==> config.mk <==
export PLATFORM = ihp-sg13g2
export DESIGN_NAME = cmp_arbiter
export DESIGN_NICKNAME = d
export VERILOG_FILES = /design/src/rtl/cmp_arbiter.sv
export SDC_FILE = /design/constraint.sdc
export NUM_CORES = 1
export LEC_CHECK = 0
export BUFFER_PORTS_ARGS = -buffer_cell sg13g2_buf_2
export CORE_MARGIN = 24
export CORE_UTILIZATION = 46
export CTS_CLUSTER_DIAMETER = 60
export DETAILED_ROUTE_END_ITERATION = 8
export PLACE_DENSITY = 0.89
export SYNTH_ARGS = -nofsm -noshare
export SYNTH_HDL_FRONTEND = slang
export SYNTH_SLANG_ARGS = --single-unit
==> constraint.sdc <==
create_clock -name clk -period 1.7 [get_ports clk]
set_clock_uncertainty 0.1 [all_clocks]
set_input_delay 0 -clock clk [delete_from_list [all_inputs] [get_ports clk]]
set_output_delay 0 -clock clk [all_outputs]
set_load 0.1 [all_outputs]
==> src/rtl/cmp_arbiter.sv <==
// ============================================================================
// cmp_arbiter
// ----------------------------------------------------------------------------
// Shares one external registered comparator (operands in cycle t, result in
// cycle t+1 only) among NREQ requesters. Requesters are served round-robin
// through a valid/ready handshake. The owner of each result is tracked across
// the comparator latency. A single-entry hold buffer captures the result when
// the response consumer stalls, because the comparator does not keep it past
// t+1. A flush discards both the in-flight and the held result, and blocks
// grants in the same cycle.
//
// Ports:
//   clk, rst_n          clock, asynchronous active-low reset
//   req_valid[NREQ]     per-requester request valid
//   req_ready[NREQ]     per-requester grant (one-hot or zero)
//   req_a/req_b         per-requester 32-bit operands, requester i at [32i+:32]
//   req_func            per-requester function, requester i at [3i+:3]
//                       (bit2 less, bit1 unsigned, bit0 negate)
//   flush               discard in-flight/held results, block grants
//   cmp_a/cmp_b/cmp_func  operands/function driven to the comparator
//   cmp_result          comparator result, valid the cycle after issue
//   rsp_valid/rsp_ready response handshake
//   rsp_id              index of the requester owning the response
//   rsp_result          comparison result
// ============================================================================
module cmp_arbiter #(
    parameter int NREQ = 2,
    parameter int IDW  = 1
) (
    input  logic              clk,
    input  logic              rst_n,
    input  logic [NREQ-1:0]   req_valid,
    output logic [NREQ-1:0]   req_ready,
    input  logic [NREQ*32-1:0] req_a,
    input  logic [NREQ*32-1:0] req_b,
    input  logic [NREQ*3-1:0] req_func,
    input  logic              flush,
    output logic [31:0]       cmp_a,
    output logic [31:0]       cmp_b,
    output logic [2:0]        cmp_func,
    input  logic              cmp_result,
    output logic              rsp_valid,
    input  logic              rsp_ready,
    output logic [IDW-1:0]    rsp_id,
    output logic              rsp_result
);

    // ------------------------------------------------------------------------
    // State
    // ------------------------------------------------------------------------
    logic [IDW-1:0] rr_ptr_q,      rr_ptr_d;
    logic           inflight_q,    inflight_d;
    logic [IDW-1:0] inflight_id_q, inflight_id_d;
    logic           hold_valid_q,  hold_valid_d;
    logic [IDW-1:0] hold_id_q,     hold_id_d;
    logic           hold_result_q, hold_result_d;

    logic           grant_en;
    logic           grant_vld;
    logic [IDW-1:0] grant_idx;

    // ------------------------------------------------------------------------
    // Round-robin arbitration.
    // The request vector is doubled and shifted right by rr_ptr+1, so that
    // bit j of the low half corresponds to requester (rr_ptr+1+j) mod NREQ.
    // The lowest set bit of that rotated view is the winner. Grants are
    // suppressed in reset so req_ready stays low while rst_n is asserted.
    // ------------------------------------------------------------------------
    always_comb begin : arb_comb
        logic [2*NREQ-1:0] dbl_valid;
        logic [NREQ-1:0]   rot_valid;
        logic              any_valid;
        int                first_off;
        int                grant_sum;

        grant_en  = rst_n && !flush && !hold_valid_q && (!inflight_q || rsp_ready);
        dbl_valid = {req_valid, req_valid} >> (int'(rr_ptr_q) + 1);
        rot_valid = dbl_valid[NREQ-1:0];

        any_valid = 1'b0;
        first_off = 0;
        for (int j = NREQ - 1; j >= 0; j--) begin
            if (rot_valid[j]) begin
                any_valid = 1'b1;
                first_off = j;
            end
        end

        // rr_ptr+1+offset never exceeds 2*NREQ-1, so one wrap is enough
        grant_sum = int'(rr_ptr_q) + 1 + first_off;
        if (grant_sum >= NREQ) begin
            grant_sum = grant_sum - NREQ;
        end

        grant_idx = grant_sum[IDW-1:0];
        grant_vld = grant_en && any_valid;
    end

    // ------------------------------------------------------------------------
    // Grant decode and comparator operand mux. With no grant the comparator
    // sees all-zero inputs, and its result next cycle is ignored because
    // inflight will be clear.
    // ------------------------------------------------------------------------
    always_comb begin
        req_ready = '0;
        cmp_a     = '0;
        cmp_b     = '0;
        cmp_func  = '0;
        for (int i = 0; i < NREQ; i++) begin
            if (grant_vld && (grant_idx == IDW'(i))) begin
                req_ready[i] = 1'b1;
                cmp_a        = req_a[i*32 +: 32];
                cmp_b        = req_b[i*32 +: 32];
                cmp_func     = req_func[i*3 +: 3];
            end
        end
    end

    // ------------------------------------------------------------------------
    // Next-state logic.
    // inflight marks that the comparator output this cycle belongs to a real
    // request. The hold buffer captures that output when the consumer stalls.
    // A new grant is blocked while the buffer is occupied, so capture and
    // release can never collide.
    // ------------------------------------------------------------------------
    always_comb begin
        rr_ptr_d      = rr_ptr_q;
        inflight_d    = grant_vld;
        inflight_id_d = inflight_id_q;
        hold_valid_d  = hold_valid_q;
        hold_id_d     = hold_id_q;
        hold_result_d = hold_result_q;

        if (grant_vld) begin
            rr_ptr_d      = grant_idx;
            inflight_id_d = grant_idx;
        end

        if (flush) begin
            hold_valid_d = 1'b0;
        end else if (inflight_q && !rsp_ready) begin
            hold_valid_d  = 1'b1;
            hold_id_d     = inflight_id_q;
            hold_result_d = cmp_result;
        end else if (hold_valid_q && rsp_ready) begin
            hold_valid_d = 1'b0;
        end
    end

    // ------------------------------------------------------------------------
    // State registers. rr_ptr resets to NREQ-1 so requester 0 has first
    // priority after reset.
    // ------------------------------------------------------------------------
    always_ff @(posedge clk or negedge rst_n) begin
        if (!rst_n) begin
            rr_ptr_q      <= IDW'(NREQ - 1);
            inflight_q    <= 1'b0;
            inflight_id_q <= '0;
            hold_valid_q  <= 1'b0;
            hold_id_q     <= '0;
            hold_result_q <= 1'b0;
        end else begin
            rr_ptr_q      <= rr_ptr_d;
            inflight_q    <= inflight_d;
            inflight_id_q <= inflight_id_d;
            hold_valid_q  <= hold_valid_d;
            hold_id_q     <= hold_id_d;
            hold_result_q <= hold_result_d;
        end
    end

    // ------------------------------------------------------------------------
    // Response mux. A held result takes precedence over the live comparator
    // output.
    // ------------------------------------------------------------------------
    assign rsp_valid  = hold_valid_q || inflight_q;
    assign rsp_id     = hold_valid_q ? hold_id_q     : inflight_id_q;
    assign rsp_result = hold_valid_q ? hold_result_q : cmp_result;

endmodule

---- After elaboration in Yosys (flattened, before gate mapping) ----
Cells that the tools add are included.
word-level totals
  input bits .............................. 141
  flip-flop bits (word level) ............. 6
  logic and storage cells ................. 47
operators by class
  shift operators ......................... 1
  reduce and logical (&&, ||, !) cells .... 16
  bitwise gates (word level) .............. 2
  add/sub/neg operators ................... 3
  multiplexer cells ....................... 18
  $lt $le $gt $ge ......................... 1
operator list
  operator                                                            count
  two-way mux 32 bit                                                  4
  >> shifter 4 x 32 -> 2 bit                                          1
  two-way mux 1 bit                                                   12
  logical AND 1 bit                                                   8
  two-way mux 3 bit                                                   2
  zero test 1 bit                                                     4
  adder 2 x 1 -> 3 bit                                                1
  greater-or-equal comparator 3 x 2 -> 1 bit (second input constant)  1
  nonzero test 3 bit                                                  1
  adder 1 x 1 -> 2 bit (second input constant)                        1
  logical OR 1 bit                                                    2
  inverter 1 bit                                                      2
  AND reduction 2 bit                                                 1
  subtractor 1 bit (second input constant)                            1

---- Logic depth before layout (Yosys ltp) ----
Gate-level depths: netlist (run 1).
  depth in word-level cells ............... 11
  gate-level depth with buffers ........... 7
  depth with buffers taken out ............ 3

---- Worst setup path before layout (run 1) ----
Ideal clock, no wire load.
  path kind ............................... register to output
  start ................................... reg hold_valid_q
  end ..................................... out cmp_a[15]
  slack ................................... 0.370 ns
  buffers on the path ..................... 3
  arrival time ............................ 1.230 ns
  cell stages (with the launch flop) ...... 7
  cell sequence ........................... dfrbpq_1 nor2_2 nand3_1 buf_4 buf_8 buf_4 a21oi_1
on the way
  longest elaborated chain between the ends .. 7
RTL lines
  element                           line  RTL
  start, declared                   54    logic hold_valid_q, hold_valid_d;
  start signal, assigned            166   hold_valid_q <= hold_valid_d;
  zero test 1 bit *                 76    grant_en = rst_n && !flush && !hold_valid_q && (!inflight_q || rsp_ready);
  logical AND 1 bit * (2 in a row)  76
  logical AND 1 bit *               96    grant_vld = grant_en && any_valid;
  logical AND 1 bit                 110   if (grant_vld && (grant_idx == IDW'(i))) begin
  two-way mux 32 bit                110
  two-way mux 32 bit *              110
  end, declared                     38    output logic [31:0] cmp_a,
Mark *: on every way between the ends. The rest lies on a longest branch, timed or not.

---- Final worst setup path (run 1) ----
  start ................................... in flush
  end ..................................... out cmp_b[17]
on the way
  longest elaborated chain between the ends .. 8
RTL lines
  element                           line  RTL
  start, declared                   37    input logic flush,
  zero test 1 bit *                 76
  logical AND 1 bit * (3 in a row)  76
  logical AND 1 bit *               96
  logical AND 1 bit                 110
  two-way mux 32 bit                110
  two-way mux 32 bit *              110
  end, declared                     39    output logic [31:0] cmp_b,
Marks and branches as above.

==> summary.txt, run 1 <==
Place
  – I/O Buffers: 212
  – DP Wirelength: 14300 µm
  – GPL Wtd Cong: 0.620

Yosys
  – Dominant cells by area after synthesis: a21o_1 22%, nand3_1 16%, a21oi_1 13%
  – Simple-Gate Fraction of Synth Area: 31.7%
  – Post-synthesis xor/xnor area fraction: 0%
  – Compound-cell area share of the yosys netlist: 39.8%
  – Register bit total from synthesis: 6
  – Multiplexer share of the synthesized area: 1.38%
  – Most frequent cell after synthesis: nand2_1
  – Post-Synthesis Cells: 348
  – Post-Syn Nets: 489
  – Sequential fraction of the synthesis area: 7.46%
  – Unique cell type count in the Yosys netlist: 25
  – Syn Std Cell Area: 0.00394 mm²
  – Commonest cells in the netlist: 69 x nand2_1, 68 x a21o_1, 68 x nand3_1, 58 x a21oi_1, 17 x buf_1
  – Yosys warns: 1
  – Post-synth top flop: dfrbpq_1
  – Cell taking the most area after synthesis: a21o_1
  – Post-synth top area share: 21.9%
  – Largest family of logic cells by synthesized area: compound AO/OA/AOI/OAI gates
  – Syn Area/Cell: 11.3 µm²

GRT
  – Initial antenna violation count: 0
  – First-pass GRT wire length: 22800 µm
  – Vias in the first global route: 3234
  – Total GRT Usage: 10.3%
  – Largest net degree at the start of global routing: 9
  – Total gr overflow: 0

Routing
  – Routed vias: 3310
  – Starting DRT DRC Count: 298
  – Final WL: 16000 µm
  – Via-to-Cell Ratio: 5.56
  – DR WL/cell: 27.0 µm
  – # DRC: 0
  – DR pass1 iterations: 4
  – Antenna-violating nets left: 0

Worst hold path
  – Worst hold path type: in2reg

Die
  – Die span in y: 141 µm
  – Core region area: 0.00801 mm²
  – Die Width: 141 µm
  – Row count: 23
  – Initial core utilization: 49.2%
  – Die Footprint: 0.0198 mm²
  – Tap Cells: 0
  – I/O pins: 213

Critical path
  – Critical Path, Cell by Cell: dlygate4sd3_1, buf_2, nor2_2, nand3_1, buf_1, buf_1, buf_1, a21oi_1, buf_2
  – WP data arrival: 1.46 ns
  – Critical-path top delay cell: dlygate4sd3_1
  – Most frequent CP cell: buf_1
  – Kind of critical path: in2out
  – CP Max Fanout: 8
  – Crit path largest cell delay: 0.36 ns
  – Crit end category: output port
  – Required time of the critical path: 1.60 ns
  – Worst setup SP type: primary input

Pwr
  – PwrDens: 199 mW/mm²
  – Flop pwr share: 20.7%
  – Sw power: 595 µW
  – Sw frac: 51.2%
  – Cell internal pwr: 567 µW
  – Leak: 179 nW
  – Clock power frac: 8.9%
  – Max VDD drop: 3.27 mV
  – Final Power: 1.16 mW
  – Combinational share of power: 70.4%

Run status
  – Status: finished, final reports clean

STA
  – Final Cycle Share: 91.8%
  – Setup violators final: 0
  – Setup TNS: 0 ns
  – Hold Vio Cnt, Final: 0
  – Pins over their fanout limit: 0
  – Least-Margin Pin Slew: 0.233 ns
  – Rel. slew slack: 90.7%
  – Fin. max-slew vios: 0
  – Unrepaired setup endpoints after global routing: false
  – Min Tclk post-route: 1.56 ns
  – F_max: 0.641 GHz

Final layout
  – Antenna cell count: 0
  – Area Overhead vs Synth: 48.3%
  – Final core occ: 72.9%
  – Fin nets: 738
  – Share of cells above drive strength 1: 38.7%

Clocking
  – Worst-case clock buffer depth: 2
  – Clk slew on worst S/H paths: 0.03 ns
  – CTS H-Tree Depth: 1
  – CTS tree: built
  – Clk Latency, worst-skew pair: 0.16 ns
  – Root Buffer: buf_4
  – CTS Buf Count: 3
  – CTS Sinks: 6
  – Resize count post-CTS: 0

Run
  – Max-cap violations: 0
[cell families after synthesis]
family	count (synthesis)
buffers and inverters	49
and+or+nand+nor	151
DFF	6
muxes	3
AOI/OAI and AO/OA	139
[path summary, 6_finish.rpt]
kind                                                start                        end  slack [ns]  cells past startpoint
worst min-delay path                         req_valid[1]       inflight_q$_DFF_PN0_        0.13                      4
worst max-delay path                                flush                  cmp_b[17]        0.14                      9
max in group asynchronous                           rst_n      hold_id_q$_DFFE_PN0P_        1.31                      2
min in group asynchronous                           rst_n   hold_valid_q$_DFFE_PN0P_        0.17                      2
worst max register to register   hold_valid_q$_DFFE_PN0P_       inflight_q$_DFF_PN0_        0.68                      5
worst min register to register  inflight_id_q$_DFFE_PN0P_  inflight_id_q$_DFFE_PN0P_        0.21                      2
[through the flow]
stage	worst slack [ns]	cells	cell area, µm²	hold slack, ns
after global placement	0.421	588	5730	0.107
after CTS	0.144	595	5840	0.132
after floorplan	0.370	348	3940	-0.00299
final	0.140	595	5840	0.131
after detailed placement	0.351	588	5730	0.111
after global routing	0.0243	595	5840	0.152
[layout by cell type (no fill, tap or decap)]
cell           instances
a21oi_1               58
nor2_2                 1
inv_1                  3
buf_8                  6
nor2b_1                1
a21oi_2               11
a22oi_1                1
buf_1                 72
nand2_1               69
and2_1                 2
a21o_1                68
nand2_2                1
nor3_1                 1
buf_2                208
or2_1                  1
buf_4                  3
o21ai_1                1
dfrbpq_1               6
nor4_1                 1
nand2b_1               3
nor2_1                 2
mux2_1                 3
nand4_1                1
dlygate4sd3_1          4
nand3_1               68
[per-layer routing]
layer   up-vias  wire length [µm]  global-route usage, %
Metal1     1717                 -                      -
Metal2     1483              8250                   25.7
Metal3      110              7240                   16.3
Metal4        0               562                  0.329
Metal5        -                 0                      0
[registers in the layout, indices dropped and copies added, names as in the netlist]
| name | count |
|---|---|
| inflight_q | 1 |
| hold_result_q | 1 |
| rr_ptr_q | 1 |
| inflight_id_q | 1 |
| hold_valid_q | 1 |
| hold_id_q | 1 |
[worst max-delay path: cells and delay by family]
| family | cells | cell delay, ns |
|---|---|---|
| compound gates | 1 | 0.10 |
| buf+inv | 6 | 1.16 |
| simple gates | 2 | 0.19 |
[final cells by class]
class / instances / area, µm²
inverters: 3 / 16.3
multi-input cells: 293 / 2870
fillers: 420 / 2170
flip-flops and latches: 6 / 294
repair buffers: 290 / 2620
clock buffers: 3 / 43.5
[what timing repair did]
action	CTS	global route
endpoints found under the hold margin	3	0
hold buffers	4	0
setup buffers	0	0
[power groups by stage]
stage	registers, mW	logic, mW	clock network, mW
after CTS	0.241	0.815	0.103
after global placement	0.240	0.784	0
after floorplan	0.239	0.683	0
after detailed placement	0.243	0.806	0
final	0.241	0.819	0.103
after global routing	0.244	0.871	0.109
(Power assumes the default switching activity.)
==> run 2: changes to the inputs <==
==> constraint.sdc (replaced) <==
create_clock -name clk -period 1.7 [get_ports clk]
set_clock_uncertainty 0.1 [all_clocks]
set_input_delay 0.255 -clock clk [delete_from_list [all_inputs] [get_ports clk]]
set_output_delay 0.255 -clock clk [all_outputs]
set_load 0.1 [all_outputs]
==> run 2 against run 1 <==
The run now fails in detailed placement (3_5_place_dp); synthesized cell count unchanged; area after synthesis unchanged.
==> summary.txt, run 2 <==
Yosys
  – Sequential fraction of the synthesis area: 7.46% (unchanged)
  – Most frequent cell after synthesis: nand2_1
  – Post-Syn Nets: 489 (unchanged)
  – Post-Synthesis Cells: 348 (unchanged)
  – Yosys warns: 1 (unchanged)
  – Commonest cells in the netlist: 69 x nand2_1, 68 x a21o_1, 68 x nand3_1, 58 x a21oi_1, 17 x buf_1
  – Cell taking the most area after synthesis: a21o_1
  – Syn Area/Cell: 11.3 µm² (unchanged)
  – Unique cell type count in the Yosys netlist: 25 (unchanged)
  – Dominant cells by area after synthesis: a21o_1 22%, nand3_1 16%, a21oi_1 13%
  – Syn Std Cell Area: 0.00394 mm² (unchanged)
  – Register bit total from synthesis: 6 (unchanged)
  – Post-synth top area share: 21.9% (unchanged)
  – Post-synth top flop: dfrbpq_1

Place
  – I/O Buffers: 212 (unchanged)
  – GPL Wtd Cong: 0.622 (+0.31%)

Die
  – Die Width: 141 µm (unchanged)
  – Row count: 23 (unchanged)
  – Initial core utilization: 49.2% (unchanged)
  – I/O pins: 213 (unchanged)
  – Die span in y: 141 µm (unchanged)

Run status
  – Stop stage: detailed placement (3_5_place_dp)
  – Log Error: [ERROR DPL-0038] Utilization greater than 100%, impossible to legalize
  – Status: did not finish
[run 2: cell counts after synthesis]
Identical to the previous run, type by type.
[run 2: cells by family after synthesis]
kind of cell / share of synthesized area, %
compound gates: 39.8
buf+inv: 19.7
flops: 7.46
mux: 1.38
simple gates: 31.7
[run 2: per-stage QoR]
step              cells  hold slack [ns]  setup slack (ns)  instance area [µm²]
floorplan           348            0.179            0.0414                 3940
global placement    595            0.197             0.195                 8210
==> run 3: changes to the inputs <==
CORE_UTILIZATION = 40   (was 46)
CTS_CLUSTER_DIAMETER = not set   (was 60)
PLACE_DENSITY = not set   (was 0.89)
PLACE_DENSITY_LB_ADDON = 0.15   (was not set)
==> run 3 against run 2 <==
The flow now finishes without violations.
==> summary.txt, run 3 (synthesis results as in run 1) <==
GRT
  – Total gr overflow: 0
  – Largest net degree at the start of global routing: 9
  – First-pass GRT wire length: 26200 µm
  – Total GRT Usage: 11.0%
  – Initial antenna violation count: 0
  – Vias in the first global route: 3426

Pwr
  – Max VDD drop: 5.82 mV
  – Flop pwr share: 16.8%
  – Sw frac: 46.2%
  – Sw power: 673 µW
  – Clock power frac: 6.8%
  – PwrDens: 174 mW/mm²
  – Combinational share of power: 76.4%
  – Leak: 205 nW
  – Cell internal pwr: 785 µW

Final layout
  – Area Overhead vs Synth: 113%
  – Final instance area: 0.00840 mm²
  – Antenna cell count: 0
  – Fin nets: 739
  – Commonest non-fill, non-tap cell in the layout: buf_2
  – Most frequent cells in the layout: 158 x buf_2, 69 x nand2_1, 68 x nand3_1, 68 x a21o_1, 67 x buf_16
  – Layout Cells excl Fill: 596
  – Multi-input logic area: 0.00303 mm²
  – Share of cells above drive strength 1: 46.0%
  – Final core occ: 89.9%
  – FF/Latch Area: 294 µm²
  – Fillers: 271

Routing
  – DR WL/cell: 32.3 µm
  – DR pass1 iterations: 4
  – Routed vias: 3596
  – Starting DRT DRC Count: 349
  – # DRC: 0
  – Via-to-Cell Ratio: 6.03
  – Final WL: 19200 µm
  – Antenna-violating nets left: 0

STA
  – Final setup margin: 0.00178 ns
  – Hold Vio Cnt, Final: 0
  – Worst hold slack: 0.209 ns
  – F_max: 0.589 GHz
  – Min Tclk post-route: 1.70 ns
  – Least-Margin Pin Slew: 0.226 ns
  – Rel. slew slack: 91.0%
  – Final Cycle Share: 99.9%
  – Setup violators final: 0
  – Fin. max-slew vios: 0
  – Unrepaired setup endpoints after global routing: true
  – Pins over their fanout limit: 0

Die
  – Row count: 25 (+8.7%)
  – Core region area: 0.00934 mm²
  – Tap Cells: 0
  – Die Footprint: 0.0217 mm²
  – Die Width: 147 µm (+4.8%)
  – I/O pins: 213 (unchanged)
  – Die span in y: 147 µm (+4.8%)
  – Initial core utilization: 42.2% (-7.0 points)

Clocking
  – CTS H-Tree Depth: 1
  – Clk slew on worst S/H paths: 0.03 ns
  – CTS Sinks: 6
  – CTS tree: built
  – Root Buffer: buf_4
  – Resize count post-CTS: 4
  – Postcts setup bufs: 0
  – Worst-case clock buffer depth: 2
  – CTS Hold Bufs: 0
  – Clk Latency, worst-skew pair: 0.16 ns
  – CTS Buf Count: 3

Place
  – GPL Wtd Cong: 0.620 (-0.31%)
  – Setup WS pre-CTS: 0.0386 ns
  – I/O Buffers: 212 (unchanged)
  – Post-Place Cells: 593
  – Post-Place Cell Area: 0.00819 mm²
  – DP Wirelength: 16300 µm

Critical path
  – WP data arrival: 1.34 ns
  – Crit end category: output port
  – CP Max Fanout: 7
  – Critical Path, Cell by Cell: nor2_2, nand3_1, buf_2, buf_1, a21oi_1, buf_16
  – Kind of critical path: reg2out
  – Required time of the critical path: 1.34 ns
  – Crit path largest cell delay: 0.23 ns
  – Worst setup SP type: flip-flop
  – Critical-path top delay cell: dfrbpq_1

Run
  – Max-cap violations: 0

Worst hold path
  – Worst hold path type: in2reg

Run status
  – Status: finished, final reports clean
## run 3: final timing paths
| path | slack, ns | to | cells past startpoint | from |
|---|---|---|---|---|
| max reg2reg | 0.79 | inflight_q$_DFF_PN0_ | 4 | hold_valid_q$_DFFE_PN0P_ |
| max in group asynchronous | 1.07 | hold_valid_q$_DFFE_PN0P_ | 2 | rst_n |
| max | 0.002 | cmp_b[28] | 6 | hold_valid_q$_DFFE_PN0P_ |
| min in group asynchronous | 0.41 | hold_result_q$_DFFE_PN0P_ | 2 | rst_n |
| min reg2reg | 0.24 | inflight_id_q$_DFFE_PN0P_ | 2 | inflight_id_q$_DFFE_PN0P_ |
| min | 0.21 | hold_result_q$_DFFE_PN0P_ | 2 | cmp_result |
## run 3: critical path: cells and delay by family (launching register included)
family	cells	cell delay [ns]
and+or+nand+nor	2	0.26
DFF	1	0.23
buffers and inverters	3	0.50
AOI/OAI and AO/OA	1	0.20
## run 3: power groups by stage
stage | combinational (mW) | sequential [mW] | clock, mW
6_report | 1.11 | 0.246 | 0.0986
5_1_grt | 1.17 | 0.248 | 0.105
4_1_cts | 1.08 | 0.245 | 0.0979
3_5_place_dp | 1.08 | 0.246 | 0
3_3_place_gp | 1.04 | 0.243 | 0
2_1_floorplan | 0.683 | 0.239 | 0
## run 3: layout make-up
class                      count  area share, %
timing repair buffer         291           59.7
multi-input combinational    293           36.1
inverter                       3          0.194
sequential                     6           3.50
clock buffer                   3          0.518
## run 3: per-layer routing
metal,part of all wire [%],track usage [%],up-vias,wire [µm]
Metal4,5.8,0.868,0,1110
Metal2,53,28.7,1703,10300
Metal1,-,-,1721,-
Metal3,41,15.9,172,7870
Metal5,0,0,-,0
## run 3: per-stage QoR
stage | setup TNS [ns] | total power, mW
floorplan | 0 | 0.922
global placement | 0 | 1.29
detailed placement | 0 | 1.32
CTS | 0 | 1.42
global route | -0.259 | 1.52
finish | 0 | 1.46
